**src/rtl/atomrvcore_mem_arb_if.sv**
```systemverilog
// Bundles the fetch, data and memory ports of the memory arbiter.
// 'slave' is the arbiter's view; 'master' is the requester/memory side.
interface atomrvcore_mem_arb_if #(
  parameter int DATAWIDTH = 32,
  parameter int ADDRWIDTH = 32
);
  logic                   if_req_i;
  logic [ADDRWIDTH-1:0]   if_addr_i;
  logic                   if_gnt_o;
  logic                   if_rvalid_o;
  logic [DATAWIDTH-1:0]   if_rdata_o;

  logic                   d_req_i;
  logic                   d_we_i;
  logic [DATAWIDTH/8-1:0] d_be_i;
  logic [ADDRWIDTH-1:0]   d_addr_i;
  logic [DATAWIDTH-1:0]   d_wdata_i;
  logic                   d_gnt_o;
  logic                   d_rvalid_o;
  logic [DATAWIDTH-1:0]   d_rdata_o;

  logic                   mem_req_o;
  logic                   mem_we_o;
  logic [DATAWIDTH/8-1:0] mem_be_o;
  logic [ADDRWIDTH-1:0]   mem_addr_o;
  logic [DATAWIDTH-1:0]   mem_wdata_o;
  logic                   mem_gnt_i;
  logic [DATAWIDTH-1:0]   mem_rdata_i;

  modport slave (
    input  if_req_i, if_addr_i,
    output if_gnt_o, if_rvalid_o, if_rdata_o,
    input  d_req_i, d_we_i, d_be_i, d_addr_i, d_wdata_i,
    output d_gnt_o, d_rvalid_o, d_rdata_o,
    output mem_req_o, mem_we_o, mem_be_o, mem_addr_o, mem_wdata_o,
    input  mem_gnt_i, mem_rdata_i
  );

  modport master (
    output if_req_i, if_addr_i,
    input  if_gnt_o, if_rvalid_o, if_rdata_o,
    output d_req_i, d_we_i, d_be_i, d_addr_i, d_wdata_i,
    input  d_gnt_o, d_rvalid_o, d_rdata_o,
    input  mem_req_o, mem_we_o, mem_be_o, mem_addr_o, mem_wdata_o,
    output mem_gnt_i, mem_rdata_i
  );
endinterface

```
**src/rtl/atomrvcore_mem_arb.sv**
```systemverilog
// Two-port (fetch/data) arbiter onto a single-ported memory with 1-cycle read latency.
// Data wins conflicts unless fetch has lost STARVE_LIMIT cycles in a row.
module atomrvcore_mem_arb #(
  parameter int DATAWIDTH    = 32,
  parameter int ADDRWIDTH    = 32,
  parameter int STARVE_LIMIT = 4
) (
  input  logic                 clk_i,
  input  logic                 rst_ni,
  atomrvcore_mem_arb_if.slave  bus
);
  localparam int BEW = DATAWIDTH / 8;
  localparam int SW  = $clog2(STARVE_LIMIT + 1);
  localparam logic [SW-1:0] LIMIT = SW'(STARVE_LIMIT);

  typedef enum logic [1:0] {
    TAG_NONE = 2'd0,
    TAG_IF   = 2'd1,
    TAG_D    = 2'd2
  } tag_e;

  tag_e                 tag_q, tag_d;
  logic [SW-1:0]        starve_q, starve_d;

  logic                 starve_hit;
  logic                 sel_if, sel_d;
  logic                 if_gnt, d_gnt;
  logic                 mem_we;
  logic [BEW-1:0]       mem_be;
  logic [ADDRWIDTH-1:0] mem_addr;
  logic [DATAWIDTH-1:0] mem_wdata;

  // Selection and grants are purely combinational; reset masks them immediately.
  always_comb begin
    starve_hit = (starve_q == LIMIT);
    sel_if     = bus.if_req_i & (~bus.d_req_i | starve_hit);
    sel_d      = bus.d_req_i & ~sel_if;
    if_gnt     = rst_ni & sel_if & bus.mem_gnt_i;
    d_gnt      = rst_ni & sel_d & bus.mem_gnt_i;

    mem_we    = 1'b0;
    mem_be    = '0;
    mem_addr  = '0;
    mem_wdata = '0;
    if (sel_if) begin
      mem_be   = {BEW{1'b1}};
      mem_addr = bus.if_addr_i;
    end else if (sel_d) begin
      mem_we    = bus.d_we_i;
      mem_be    = bus.d_be_i;
      mem_addr  = bus.d_addr_i;
      mem_wdata = bus.d_wdata_i;
    end
  end

  always_comb begin
    starve_d = starve_q;
    if (!bus.if_req_i || if_gnt) begin
      starve_d = '0;
    end else if (!starve_hit) begin
      starve_d = starve_q + 1'b1;
    end
  end

  // Outstanding-read owner: one cycle of memory latency, so the tag lives exactly one cycle.
  always_comb begin
    tag_d = TAG_NONE;
    if (if_gnt) begin
      tag_d = TAG_IF;
    end else if (d_gnt && !bus.d_we_i) begin
      tag_d = TAG_D;
    end
  end

  always_ff @(posedge clk_i or negedge rst_ni) begin
    if (!rst_ni) begin
      starve_q <= '0;
      tag_q    <= TAG_NONE;
    end else begin
      starve_q <= starve_d;
      tag_q    <= tag_d;
    end
  end

  always_comb begin
    bus.if_gnt_o    = if_gnt;
    bus.d_gnt_o     = d_gnt;
    bus.mem_req_o   = rst_ni & (bus.if_req_i | bus.d_req_i);
    bus.mem_we_o    = mem_we;
    bus.mem_be_o    = mem_be;
    bus.mem_addr_o  = mem_addr;
    bus.mem_wdata_o = mem_wdata;
    bus.if_rvalid_o = (tag_q == TAG_IF);
    bus.d_rvalid_o  = (tag_q == TAG_D);
    bus.if_rdata_o  = (tag_q == TAG_IF) ? bus.mem_rdata_i : '0;
    bus.d_rdata_o   = (tag_q == TAG_D)  ? bus.mem_rdata_i : '0;
  end
endmodule

```
**src/flat_wrapper.sv**
```systemverilog
// flat-port wrapper written by rule: the top's interface ports become plain ports
module atomrvcore_mem_arb_flat 
#(
  parameter int DATAWIDTH    = 32,
  parameter int ADDRWIDTH    = 32,
  parameter int STARVE_LIMIT = 4
)
  (clk_i, rst_ni, bus_if_req_i, bus_if_addr_i, bus_if_gnt_o, bus_if_rvalid_o, bus_if_rdata_o, bus_d_req_i, bus_d_we_i, bus_d_be_i, bus_d_addr_i, bus_d_wdata_i, bus_d_gnt_o, bus_d_rvalid_o, bus_d_rdata_o, bus_mem_req_o, bus_mem_we_o, bus_mem_be_o, bus_mem_addr_o, bus_mem_wdata_o, bus_mem_gnt_i, bus_mem_rdata_i);
  atomrvcore_mem_arb_if #(.DATAWIDTH(DATAWIDTH), .ADDRWIDTH(ADDRWIDTH)) bus_i ();
  input  logic clk_i;
  input  logic rst_ni;
  input wire logic [$bits(bus_i.if_req_i)-1:0] bus_if_req_i;
  input wire logic [$bits(bus_i.if_addr_i)-1:0] bus_if_addr_i;
  output wire logic [$bits(bus_i.if_gnt_o)-1:0] bus_if_gnt_o;
  output wire logic [$bits(bus_i.if_rvalid_o)-1:0] bus_if_rvalid_o;
  output wire logic [$bits(bus_i.if_rdata_o)-1:0] bus_if_rdata_o;
  input wire logic [$bits(bus_i.d_req_i)-1:0] bus_d_req_i;
  input wire logic [$bits(bus_i.d_we_i)-1:0] bus_d_we_i;
  input wire logic [$bits(bus_i.d_be_i)-1:0] bus_d_be_i;
  input wire logic [$bits(bus_i.d_addr_i)-1:0] bus_d_addr_i;
  input wire logic [$bits(bus_i.d_wdata_i)-1:0] bus_d_wdata_i;
  output wire logic [$bits(bus_i.d_gnt_o)-1:0] bus_d_gnt_o;
  output wire logic [$bits(bus_i.d_rvalid_o)-1:0] bus_d_rvalid_o;
  output wire logic [$bits(bus_i.d_rdata_o)-1:0] bus_d_rdata_o;
  output wire logic [$bits(bus_i.mem_req_o)-1:0] bus_mem_req_o;
  output wire logic [$bits(bus_i.mem_we_o)-1:0] bus_mem_we_o;
  output wire logic [$bits(bus_i.mem_be_o)-1:0] bus_mem_be_o;
  output wire logic [$bits(bus_i.mem_addr_o)-1:0] bus_mem_addr_o;
  output wire logic [$bits(bus_i.mem_wdata_o)-1:0] bus_mem_wdata_o;
  input wire logic [$bits(bus_i.mem_gnt_i)-1:0] bus_mem_gnt_i;
  input wire logic [$bits(bus_i.mem_rdata_i)-1:0] bus_mem_rdata_i;
  assign bus_i.if_req_i = bus_if_req_i;
  assign bus_i.if_addr_i = bus_if_addr_i;
  assign bus_if_gnt_o = bus_i.if_gnt_o;
  assign bus_if_rvalid_o = bus_i.if_rvalid_o;
  assign bus_if_rdata_o = bus_i.if_rdata_o;
  assign bus_i.d_req_i = bus_d_req_i;
  assign bus_i.d_we_i = bus_d_we_i;
  assign bus_i.d_be_i = bus_d_be_i;
  assign bus_i.d_addr_i = bus_d_addr_i;
  assign bus_i.d_wdata_i = bus_d_wdata_i;
  assign bus_d_gnt_o = bus_i.d_gnt_o;
  assign bus_d_rvalid_o = bus_i.d_rvalid_o;
  assign bus_d_rdata_o = bus_i.d_rdata_o;
  assign bus_mem_req_o = bus_i.mem_req_o;
  assign bus_mem_we_o = bus_i.mem_we_o;
  assign bus_mem_be_o = bus_i.mem_be_o;
  assign bus_mem_addr_o = bus_i.mem_addr_o;
  assign bus_mem_wdata_o = bus_i.mem_wdata_o;
  assign bus_i.mem_gnt_i = bus_mem_gnt_i;
  assign bus_i.mem_rdata_i = bus_mem_rdata_i;
  atomrvcore_mem_arb #(.DATAWIDTH(DATAWIDTH), .ADDRWIDTH(ADDRWIDTH), .STARVE_LIMIT(STARVE_LIMIT)) u_core (.clk_i(clk_i), .rst_ni(rst_ni), .bus(bus_i));
endmodule
```
**config.mk**
```make
export PLATFORM = asap7
export DESIGN_NAME = atomrvcore_mem_arb_flat
export DESIGN_NICKNAME = d
export VERILOG_FILES = /design/src/rtl/atomrvcore_mem_arb_if.sv /design/src/rtl/atomrvcore_mem_arb.sv /design/src/flat_wrapper.sv
export SDC_FILE = /design/constraint.sdc
export NUM_CORES = 1
export LEC_CHECK = 0
export ABC_AREA = 0
export BUFFER_PORTS_ARGS = -buffer_cell BUFx2_ASAP7_75t_R
export CAP_MARGIN = 20
export CORE_UTILIZATION = 36
export CORNER = BC
export CTS_CLUSTER_DIAMETER = 50
export DETAILED_ROUTE_END_ITERATION = 8
export PLACE_DENSITY_LB_ADDON = 0.12
export SYNTH_ARGS = -nofsm -noshare
export SYNTH_HDL_FRONTEND = slang
export SYNTH_SLANG_ARGS = --single-unit
```
**constraint.sdc**
```tcl
# times in ps, capacitances in fF
create_clock -name clk_i -period 270 [get_ports clk_i]
set_clock_uncertainty 10 [all_clocks]
set_input_delay 27 -clock clk_i [delete_from_list [all_inputs] [get_ports clk_i]]
set_output_delay 27 -clock clk_i [all_outputs]
set_load 1 [all_outputs]
```
==> results.py, run 1 <==
metrics = {
    "outcome": {
        "status": "complete, no violations",
    },
    "timing": {
        "finalCriticalPeriod_ps": 245,
        "fin_setup_tns_ps": 0,
        "finalSetupViolCount": 0,
        "hold_viol_final": 0,
        "min_period_over_period": 0.907,
        "slew_headroom": 0.618,
        "whs_ps": 3.04,
        "fmax_mhz": 4080,
        "worst_pin_slew_ps": 122,
        "rsz0062_at_grt": "false",
        "maxSlewViolCount": 0,
    },
    "setup_path": {
        "crit_chain": "AND2x4 > NAND3x2 > BUFx3 > AO32x1 > BUFx2",
        "cp_top_family": "flip-flops",
        "end_kind": "output pin",
        "slowest_stage": "DFFASRHQNx1",
        "critPathMaxFanout": 25,
        "cp-start-kind": "register",
        "worst_path_largest_cell_delay_ps": 60,
        "worstPathArrival_ps": 208,
        "reg2reg_slack_ps": 105,
        "crit_type": "register to output pin",
        "critPathBufInv": 2,
        "cp.required_ps": 233,
    },
    "power": {
        "finalPower_w": 0.000220,
        "internal-power_w": 0.000142,
        "netSwitchingFraction": 0.355,
        "power_density_nw_per_um2": 5010,
        "vdd_drop_max_mv": 1.48,
        "seqPwrFrac": 0.108,
        "p_sw_w": 0.0000779,
        "p_leak_nw": 29.1,
        "combPwrFrac": 0.753,
        "p_clk_frac": 0.139,
    },
    "routing": {
        "dr_wl_m3_um": 434,
        "viasPerCell": 6.44,
        "drtPass1Iterations": 4,
        "drt_iter0_drc": 226,
        "drc_errors": 0,
        "route.final.wire_length_mm": 1.06,
        "wl_per_cell_um": 1.93,
        "ant_nets": 0,
        "drt-m2-wl_um": 300,
        "vias": 3542,
        "dr_wl_m4_um": 184,
        "maxUsedRoutingLayer": "M5",
    },
    "clock_tree": {
        "worstSkewPairLatency_ps": 26,
        "ctsResizeCount": 0,
        "htreeDepth": 1,
        "clk_pin_slew_ps": 9,
        "cts-root-buf": "BUFx2",
        "cts_tree": "done",
        "cts_setup_buffers": 0,
        "clock_sinks": 5,
        "clockBufferDepth": 2,
        "cts_made_buffers": 3,
    },
    "cells_and_area": {
        "final_cell_mix": "BUFx2, AND3x1, AND2x2",
        "final_common_cell": "BUFx2",
        "final_util": 0.664,
        "layout-drive-gt1-share": 0.739,
        "syn_to_final_growth_pct": 80.5,
        "fill_cells": 414,
        "diodes": 0,
        "nets": 629,
    },
    "floorplan": {
        "num_rows": 30,
        "dieArea_um2": 104,
        "die_h_um": 10.2,
        "start_util": 0.368,
        "io_pins": 276,
        "die_w_um": 10.2,
        "core-area_um2": 66.0,
    },
    "hold_path": {
        "hold_path.class": "input pin to asynchronous set/reset pin",
    },
    "grt": {
        "grt_pass1_vias": 3426,
        "grt_max_degree": 74,
        "grt.overflow.total": 0,
        "grt_pass1_wl_mm": 1.53,
        "grtUsageTotal": 0.113,
    },
    "synth": {
        "avgSynthCellArea_um2": 0.103,
        "yosysWarnings": 1,
        "ys_ff_latch": 5,
        "syn_inst": 235,
        "syn_area_um2": 24.3,
        "seq_area_frac_synth": 0.0781,
        "yosysUniqueCellTypes": 23,
    },
    "placement": {
        "place_congestion": 0.596,
        "dp_hpwl_um": 889,
        "numPortBuffers": 275,
    },
    "job": {
        "drv_cap": 0,
    },
}
[timing repair]
item | in CTS | in global routing
endpoints found under the hold margin | 5 | 0
endpoints found under the setup margin | 0 | 0
hold buffers | 1 | 0
[through the flow]
stage	cells	worst slack, ps	area (um^2)
2_1_floorplan	239	88.4	24.5
3_3_place_gp	545	59.0	43.5
3_5_place_dp	545	56.3	43.5
4_1_cts	550	26.7	43.8
5_1_grt	550	19.0	43.8
6_report	550	25.1	43.8
[registers in the layout, indices dropped and copies added (netlist names)]
| register | cells |
|---|---|
| u_core.starve_q | 3 |
| u_core.tag_q | 2 |
[layout make-up]
type,instances,area [um^2],share of cell area
multi-input combinational,185,18.4,0.419
sequential,5,1.90,0.0432
timing repair buffer,285,21.0,0.480
clock buffer,4,0.292,0.00665
tap,60,1.75,0.0399
inverter,6,0.262,0.00599
tie,5,0.219,0.00499
[final timing paths]
kind                                     from                  to  cells past startpoint
hold / removal                         rst_ni     u_core.tag_q[1]                      2
setup reg to reg           u_core.starve_q[0]     u_core.tag_q[1]                      3
min in group clk_i              bus_mem_gnt_i     u_core.tag_q[0]                      2
max in group asynchronous              rst_ni  u_core.starve_q[2]                      2
setup / recovery           u_core.starve_q[0]   bus_mem_addr_o[3]                      5
hold reg to reg            u_core.starve_q[2]  u_core.starve_q[2]                      2
[cells by family after synthesis]
| logic type | count (synthesis) | synth area share |
|---|---|---|
| buffers and inverters | 44 | 0.163 |
| AO/OA/AOI/OAI | 42 | 0.201 |
| other | 1 | 0.00180 |
| AND/OR/NAND/NOR | 142 | 0.550 |
| flip-flops | 5 | 0.0781 |
| XOR/XNOR | 1 | 0.00661 |
[power by group through the flow]
stage	Sequential [W]	Clock (W)	Combinational, W
after floorplan	0.0000209	0	0.0000854
after global placement	0.0000240	0	0.000164
after detailed placement	0.0000242	0	0.000165
after CTS	0.0000238	0.0000307	0.000166
after global routing	0.0000240	0.0000321	0.000172
final	0.0000238	0.0000305	0.000165
[cell usage after synthesis]
master       count  area [um^2]
XOR2x2           1        0.160
AND4x1           2        0.204
TIEHIx1          1       0.0437
AND2x4           1        0.146
BUFx3            1       0.0875
OA21x2           2        0.204
DFFASRHQNx1      5         1.90
AO32x1          33         3.85
NAND3x2          1        0.292
BUFx6f           2        0.292
BUFx2           31         2.26
OR3x1            1       0.0875
NAND2x1          2        0.175
AND3x2          30         3.06
INVx1            6        0.262
AND3x1          69         6.04
AND2x2          35         3.06
AO31x2           1        0.233
BUFx12f          4         1.05
AND5x2           1        0.292
OA211x2          1        0.117
OAI21x1          1        0.117
AO21x1           4        0.350
[metal layers]
layer	vias to the layer above	GRT usage
M5	0	0.0738
M2	1638	0.208
M1	1381	-
M6	0	0
M4	158	0.0793
M7	-	0
M3	365	0.200
(Power assumes the default switching activity.)
==> run 2, diff against run 1 <==
--- a/config.mk
+++ b/config.mk
@@ -8,7 +8,9 @@
 export ABC_AREA = 0
 export BUFFER_PORTS_ARGS = -buffer_cell BUFx2_ASAP7_75t_R
 export CAP_MARGIN = 20
-export CORE_UTILIZATION = 36
+export CELL_PAD_IN_SITES_DETAIL_PLACEMENT = 0
+export CELL_PAD_IN_SITES_GLOBAL_PLACEMENT = 1
+export CORE_UTILIZATION = 20
 export CORNER = BC
 export CTS_CLUSTER_DIAMETER = 50
 export DETAILED_ROUTE_END_ITERATION = 8
@@ -16,3 +18,4 @@
 export SYNTH_ARGS = -nofsm -noshare
 export SYNTH_HDL_FRONTEND = slang
 export SYNTH_SLANG_ARGS = --single-unit
+export TNS_END_PERCENT = 10
==> constraint.sdc (replaced) <==
# times in ps, capacitances in fF
create_clock -name clk_i -period 230 [get_ports clk_i]
set_clock_uncertainty 10 [all_clocks]
set_input_delay 23 -clock clk_i [delete_from_list [all_inputs] [get_ports clk_i]]
set_output_delay 23 -clock clk_i [all_outputs]
set_load 1 [all_outputs]
==> run 2 against run 1 <==
Non-clock buffer count rose by 4. Hold slack better by 1.5 ps. Routed wire length is 13% higher. Register-to-register slack lost 47 ps. Critical path depth is 1 lower. Critical endpoint is now bus_mem_addr_o[5]. Cell count is 4.7% higher. Largest cell class unchanged. Flip-flop and latch count unchanged. Total power is 28% higher. Global-route usage down 3.5 points. Cell area up 3.6%. Clock-buffer cell count did not move.
==> results.py, run 2 (synthesized netlist as in run 1, its figures left out) <==
metrics = {
    "cells_and_area": {
        "final_util": 0.383,
        "top_regs": "u_core.starve_q (3), u_core.tag_q (2)",
        "diodes": 0,
        "fill_cells": 662,
        "syn_to_final_growth_pct": 87.0,
        "layout-drive-gt1-share": 0.744,
        "largest_reg_flops": 3,
        "final_cell_mix": "BUFx2, AND3x1, AND2x2",
        "largest_register": "u_core.starve_q",
        "final_common_cell": "BUFx2",
        "nets": 635,
    },
    "clock_tree": {
        "htreeDepth": 1,
        "worstSkewPairLatency_ps": 34,
        "cts_made_buffers": 3,
        "cts_tree": "done",
        "clockBufferDepth": 2,
        "clk_pin_slew_ps": 9,
        "clock_sinks": 5,
        "cts-root-buf": "BUFx4",
    },
    "job": {
        "drv_cap": 0,
    },
    "routing": {
        "ant_nets": 0,
        "drtPass1Iterations": 3,
        "vias": 3566,
        "wl_per_cell_um": 2.08,
        "route.final.wire_length_mm": 1.20,
        "drc_errors": 0,
        "viasPerCell": 6.19,
        "drt_iter0_drc": 63,
    },
    "timing": {
        "maxSlewViolCount": 0,
        "slew_headroom": 0.761,
        "rsz0062_at_grt": "true",
        "finalCriticalPeriod_ps": 225,
        "worst_pin_slew_ps": 76.6,
        "fmax_mhz": 4440,
        "hold_viol_final": 0,
        "finalSetupViolCount": 0,
        "min_period_over_period": 0.980,
        "whs_ps": 4.52,
    },
    "hold_path": {
        "hold_path.class": "input pin to register",
        "hp-start": "bus_d_we_i",
        "whs_path_depth": 3,
        "whs_endpoint": "u_core.tag_q[1]",
    },
    "outcome": {
        "status": "complete, no violations",
    },
    "power": {
        "p_clk_frac": 0.180,
        "netSwitchingFraction": 0.345,
        "combPwrFrac": 0.725,
        "finalPower_w": 0.000280,
        "seqPwrFrac": 0.095,
        "power_density_nw_per_um2": 6180,
        "p_leak_nw": 29.8,
        "vdd_drop_max_mv": 1.68,
        "p_sw_w": 0.0000966,
        "internal-power_w": 0.000184,
    },
    "setup_path": {
        "worst_path_largest_cell_delay_ps": 66,
        "critPathBufInv": 2,
        "r2r_start": "u_core.starve_q[1]",
        "slowest_stage": "DFFASRHQNx1",
        "cp-start-kind": "register",
        "reg2reg_slack_ps": 58,
        "r2r-end": "u_core.tag_q[1]",
        "crit_chain": "BUFx6f > AO31x2 > AO32x1 > BUFx2",
        "cp.required_ps": 197,
        "rr_worst_depth": 3,
        "end_kind": "output pin",
        "worstPathArrival_ps": 192,
        "crit_type": "register to output pin",
        "cp_top_family": "flip-flops",
        "critPathMaxFanout": 16,
    },
    "grt": {
        "grt_pass1_wl_mm": 1.70,
        "grtUsageTotal": 0.0772,
        "grt_pass1_vias": 3495,
        "grt.overflow.total": 0,
        "grt_max_degree": 74,
    },
    "floorplan": {
        "io_pins": 276,
        "start_util": 0.205,
        "core-area_um2": 118,
        "num_rows": 40,
        "die_w_um": 13.0,
        "dieArea_um2": 169,
        "die_h_um": 13.0,
    },
    "placement": {
        "dp_hpwl_um": 942,
        "place_congestion": 0.573,
        "numPortBuffers": 275,
    },
}
## run 2: power by group through the flow
stage | Sequential [W] | Clock (W) | Combinational (W)
after CTS | 0.0000267 | 0.0000506 | 0.000200
after global routing | 0.0000269 | 0.0000524 | 0.000213
after detailed placement | 0.0000270 | 0 | 0.000198
final | 0.0000267 | 0.0000504 | 0.000203
after global placement | 0.0000270 | 0 | 0.000198
after floorplan | 0.0000246 | 0 | 0.000100
## run 2: layer usage
metal | track usage | wire (um)
M3 | 0.137 | 496
M6 | 0 | 0
M4 | 0.0572 | 183
M5 | 0.0428 | 140
M2 | 0.147 | 380
M7 | 0 | 0
## run 2: worst max-delay path by stage
stage                            start             endpoint  slack (ps)  cells after the start
global placement    u_core.starve_q[1]          bus_d_gnt_o          38                      4
finish              u_core.starve_q[1]    bus_mem_addr_o[5]           5                      4
global route        u_core.starve_q[1]    bus_mem_addr_o[3]          -2                      4
floorplan           u_core.starve_q[2]  bus_mem_wdata_o[10]          52                      5
detailed placement  u_core.starve_q[1]  bus_mem_wdata_o[29]          38                      4
CTS                 u_core.starve_q[1]   bus_mem_addr_o[11]         0.7                      3
## run 2: final cells by class
type	instances	area [um^2]	share of cell area
Tap cell	80	2.33	0.0514
Sequential cell	5	1.90	0.0418
Timing Repair Buffer	289	21.4	0.472
Tie cell	5	0.219	0.00482
Clock buffer	4	0.379	0.00835
Multi-Input combinational cell	187	18.9	0.415
Inverter	6	0.277	0.00610
## run 2: per-stage QoR
stage | instance area [um^2] | setup TNS (ps) | instances | setup WS [ps]
global placement | 44.1 | 0 | 566 | 38.2
global route | 45.4 | -25.3 | 576 | -2.12
finish | 45.4 | 0 | 576 | 4.60
detailed placement | 44.1 | 0 | 566 | 37.6
CTS | 44.7 | 0 | 573 | 0.703
floorplan | 24.5 | 0 | 239 | 52.4
## run 2: what timing repair did
action	in CTS	in global routing
resized for setup	0	5
hold buffers	3	0
setup buffers	0	1
endpoints found under the hold margin	6	0
setup endpoints to repair	0	65
## run 2: worst reg2reg max path: stages, from the launching register on
cell	delay, ps
DFFASRHQNx1	66
NAND3x2	21
BUFx4f	27
AND5x2	36
==> run 3, diff against run 2 <==
--- a/config.mk
+++ b/config.mk
@@ -15,6 +15,7 @@
 export CTS_CLUSTER_DIAMETER = 50
 export DETAILED_ROUTE_END_ITERATION = 8
 export PLACE_DENSITY_LB_ADDON = 0.12
+export SETUP_SLACK_MARGIN = 50.0
 export SYNTH_ARGS = -nofsm -noshare
 export SYNTH_HDL_FRONTEND = slang
 export SYNTH_SLANG_ARGS = --single-unit
==> run 3 against run 2 <==
Sequential share of layout area hardly changed. Cell area is 0.26% higher. Total power about the same. Sequential power fell by 7.9%. Clock power about the same. First-iteration DRC count up 21%. Non-clock buffer count increased by 1. Hold slack worse by 0.13 ps. Global-route usage grew 0.10 points. Die area is the same. Combinational power hardly changed. Routed wire length fell by 1.3%. Highest routed layer unchanged.
==> results.py, run 3 (synthesized netlist as in run 1, its figures left out) <==
metrics = {
    "hold_path": {
        "hold_path.class": "input pin to register",
        "whs_path_depth": 3,
    },
    "cells_and_area": {
        "largest_reg_flops": 3,
        "nets": 635,
        "diodes": 0,
        "fill_cells": 659,
        "final_util": 0.384,
        "top_regs": "u_core.starve_q (3), u_core.tag_q (2)",
        "largest_register": "u_core.starve_q",
        "regArea_um2": 1.90,
        "layout-drive-gt1-share": 0.744,
        "final_common_cell": "BUFx2",
        "multi_input_comb_area_um2": 18.6,
        "final_cell_mix": "BUFx2, AND3x1, AND2x2",
        "syn_to_final_growth_pct": 87.4,
    },
    "setup_path": {
        "cp_top_family": "buffers and inverters",
        "worstPathArrival_ps": 182,
        "end_kind": "output pin",
        "worst_path_largest_cell_delay_ps": 45,
        "crit_cells": 5,
        "cp-start-kind": "register",
        "crit_type": "register to output pin",
        "rr_worst_depth": 4,
        "critPathMaxFanout": 33,
        "crit_chain": "INVx2 > NAND3x2 > BUFx12f > AO32x1 > BUFx2",
        "slowest_stage": "DFFASRHQNx1",
        "cp.required_ps": 197,
        "critPathBufInv": 3,
    },
    "grt": {
        "grtUsageTotal": 0.0782,
        "grt.overflow.total": 0,
        "grt_max_degree": 74,
        "grt_pass1_wl_mm": 1.72,
        "grt_pass1_vias": 3528,
    },
    "power": {
        "netSwitchingFraction": 0.342,
        "p_clk_frac": 0.179,
        "seqPwrFrac": 0.088,
        "internal-power_w": 0.000184,
        "combPwrFrac": 0.733,
        "vdd_drop_max_mv": 1.65,
        "power_density_nw_per_um2": 6150,
        "p_sw_w": 0.0000957,
        "p_leak_nw": 30.6,
    },
    "clock_tree": {
        "htreeDepth": 1,
        "cts_tree": "done",
        "clock_sinks": 5,
        "cts_made_buffers": 3,
        "clockBufferDepth": 2,
        "clk_pin_slew_ps": 8,
        "worstSkewPairLatency_ps": 34,
        "cts-root-buf": "BUFx4",
    },
    "placement": {
        "place_congestion": 0.573,
        "dp_hpwl_um": 942,
        "numPortBuffers": 275,
    },
    "routing": {
        "ant_nets": 0,
        "drt-m2-wl_um": 367,
        "wl_per_cell_um": 2.06,
        "route.final.wire_length_mm": 1.18,
        "vias": 3581,
        "drt_iter0_drc": 76,
        "dr_wl_m3_um": 491,
        "viasPerCell": 6.22,
        "dr_wl_m4_um": 185,
        "drc_errors": 0,
        "drtPass1Iterations": 4,
    },
    "floorplan": {
        "num_rows": 40,
        "die_h_um": 13.0,
        "start_util": 0.205,
        "io_pins": 276,
        "die_w_um": 13.0,
        "core-area_um2": 118,
        "dieArea_um2": 169,
    },
    "timing": {
        "hold_viol_final": 0,
        "worst_pin_slew_ps": 73.3,
        "min_period_over_period": 0.934,
        "finalSetupViolCount": 0,
        "slew_headroom": 0.771,
        "maxSlewViolCount": 0,
        "fin_setup_tns_ps": 0,
        "fmax_mhz": 4650,
        "finalCriticalPeriod_ps": 215,
        "rsz0062_at_grt": "true",
    },
    "outcome": {
        "status": "complete, no violations",
    },
    "job": {
        "drv_cap": 0,
    },
}
## run 3: cell types whose count changed in the layout (fill, tap and decap cells not counted)
cell     previous run  this run
BUFx3               7         8
BUFx12f             0         2
BUFx6f              3         2
BUFx4f              1         0
AO31x2              3         2
## run 3: stage by stage
stage | total power (W) | hold WS, ps | setup WS (ps) | area, um^2 | instances
after floorplan | 0.000125 | -3.90 | 52.4 | 24.5 | 239
after global placement | 0.000225 | 17.7 | 38.2 | 44.1 | 566
after detailed placement | 0.000225 | 17.6 | 37.6 | 44.1 | 566
after CTS | 0.000282 | 4.22 | 19.2 | 45.3 | 576
after global routing | 0.000292 | 4.60 | 12.2 | 45.5 | 576
final | 0.000280 | 4.39 | 15.1 | 45.5 | 576
## run 3: worst register-to-register path, stage by stage, from the launching register on
cell and delay (ps):
DFFASRHQNx1 45, AND2x4 21, NAND3x2 18, BUFx12f 18, AND5x2 34
## run 3: worst paths after layout
kind	start	end	slack (ps)
setup / recovery	u_core.starve_q[2]	bus_mem_addr_o[7]	15
hold / removal	bus_d_we_i	u_core.tag_q[1]	4
setup reg to reg	u_core.starve_q[0]	u_core.tag_q[1]	71
hold reg to reg	u_core.starve_q[2]	u_core.starve_q[2]	58
max in group asynchronous	rst_ni	u_core.tag_q[1]	187
min in group asynchronous	rst_ni	u_core.starve_q[1]	10
## run 3: layout make-up
cell class	instances	area share
Inverter	6	0.00609
Tie cell	5	0.00481
Tap cell	80	0.0513
Timing Repair Buffer	290	0.479
Sequential cell	5	0.0417
Multi-Input combinational cell	186	0.409
Clock buffer	4	0.00833
## run 3: what timing repair did
item	4_1_cts	5_1_grt
cloned	1	0
endpoints found under the setup margin	137	137
hold buffers	3	0
endpoints found under the hold margin	6	0
resized for setup	7	2
setup buffers	2	0
## run 3: layer usage
layer  vias to the layer above  global-route usage  share of wire
M1                        1396                   -              -
M2                        1681               0.150           0.31
M3                         347               0.139           0.41
M4                         157              0.0572           0.16
M7                           -                   0              0
M5                           0              0.0428           0.12
M6                           0                   0              0
## run 3: power groups by stage
stage               clock [W]  sequential (W)  combinational, W
global placement            0       0.0000270          0.000198
floorplan                   0       0.0000246          0.000100
CTS                 0.0000506       0.0000246          0.000207
global route        0.0000524       0.0000247          0.000215
detailed placement          0       0.0000270          0.000198
finish              0.0000502       0.0000246          0.000205
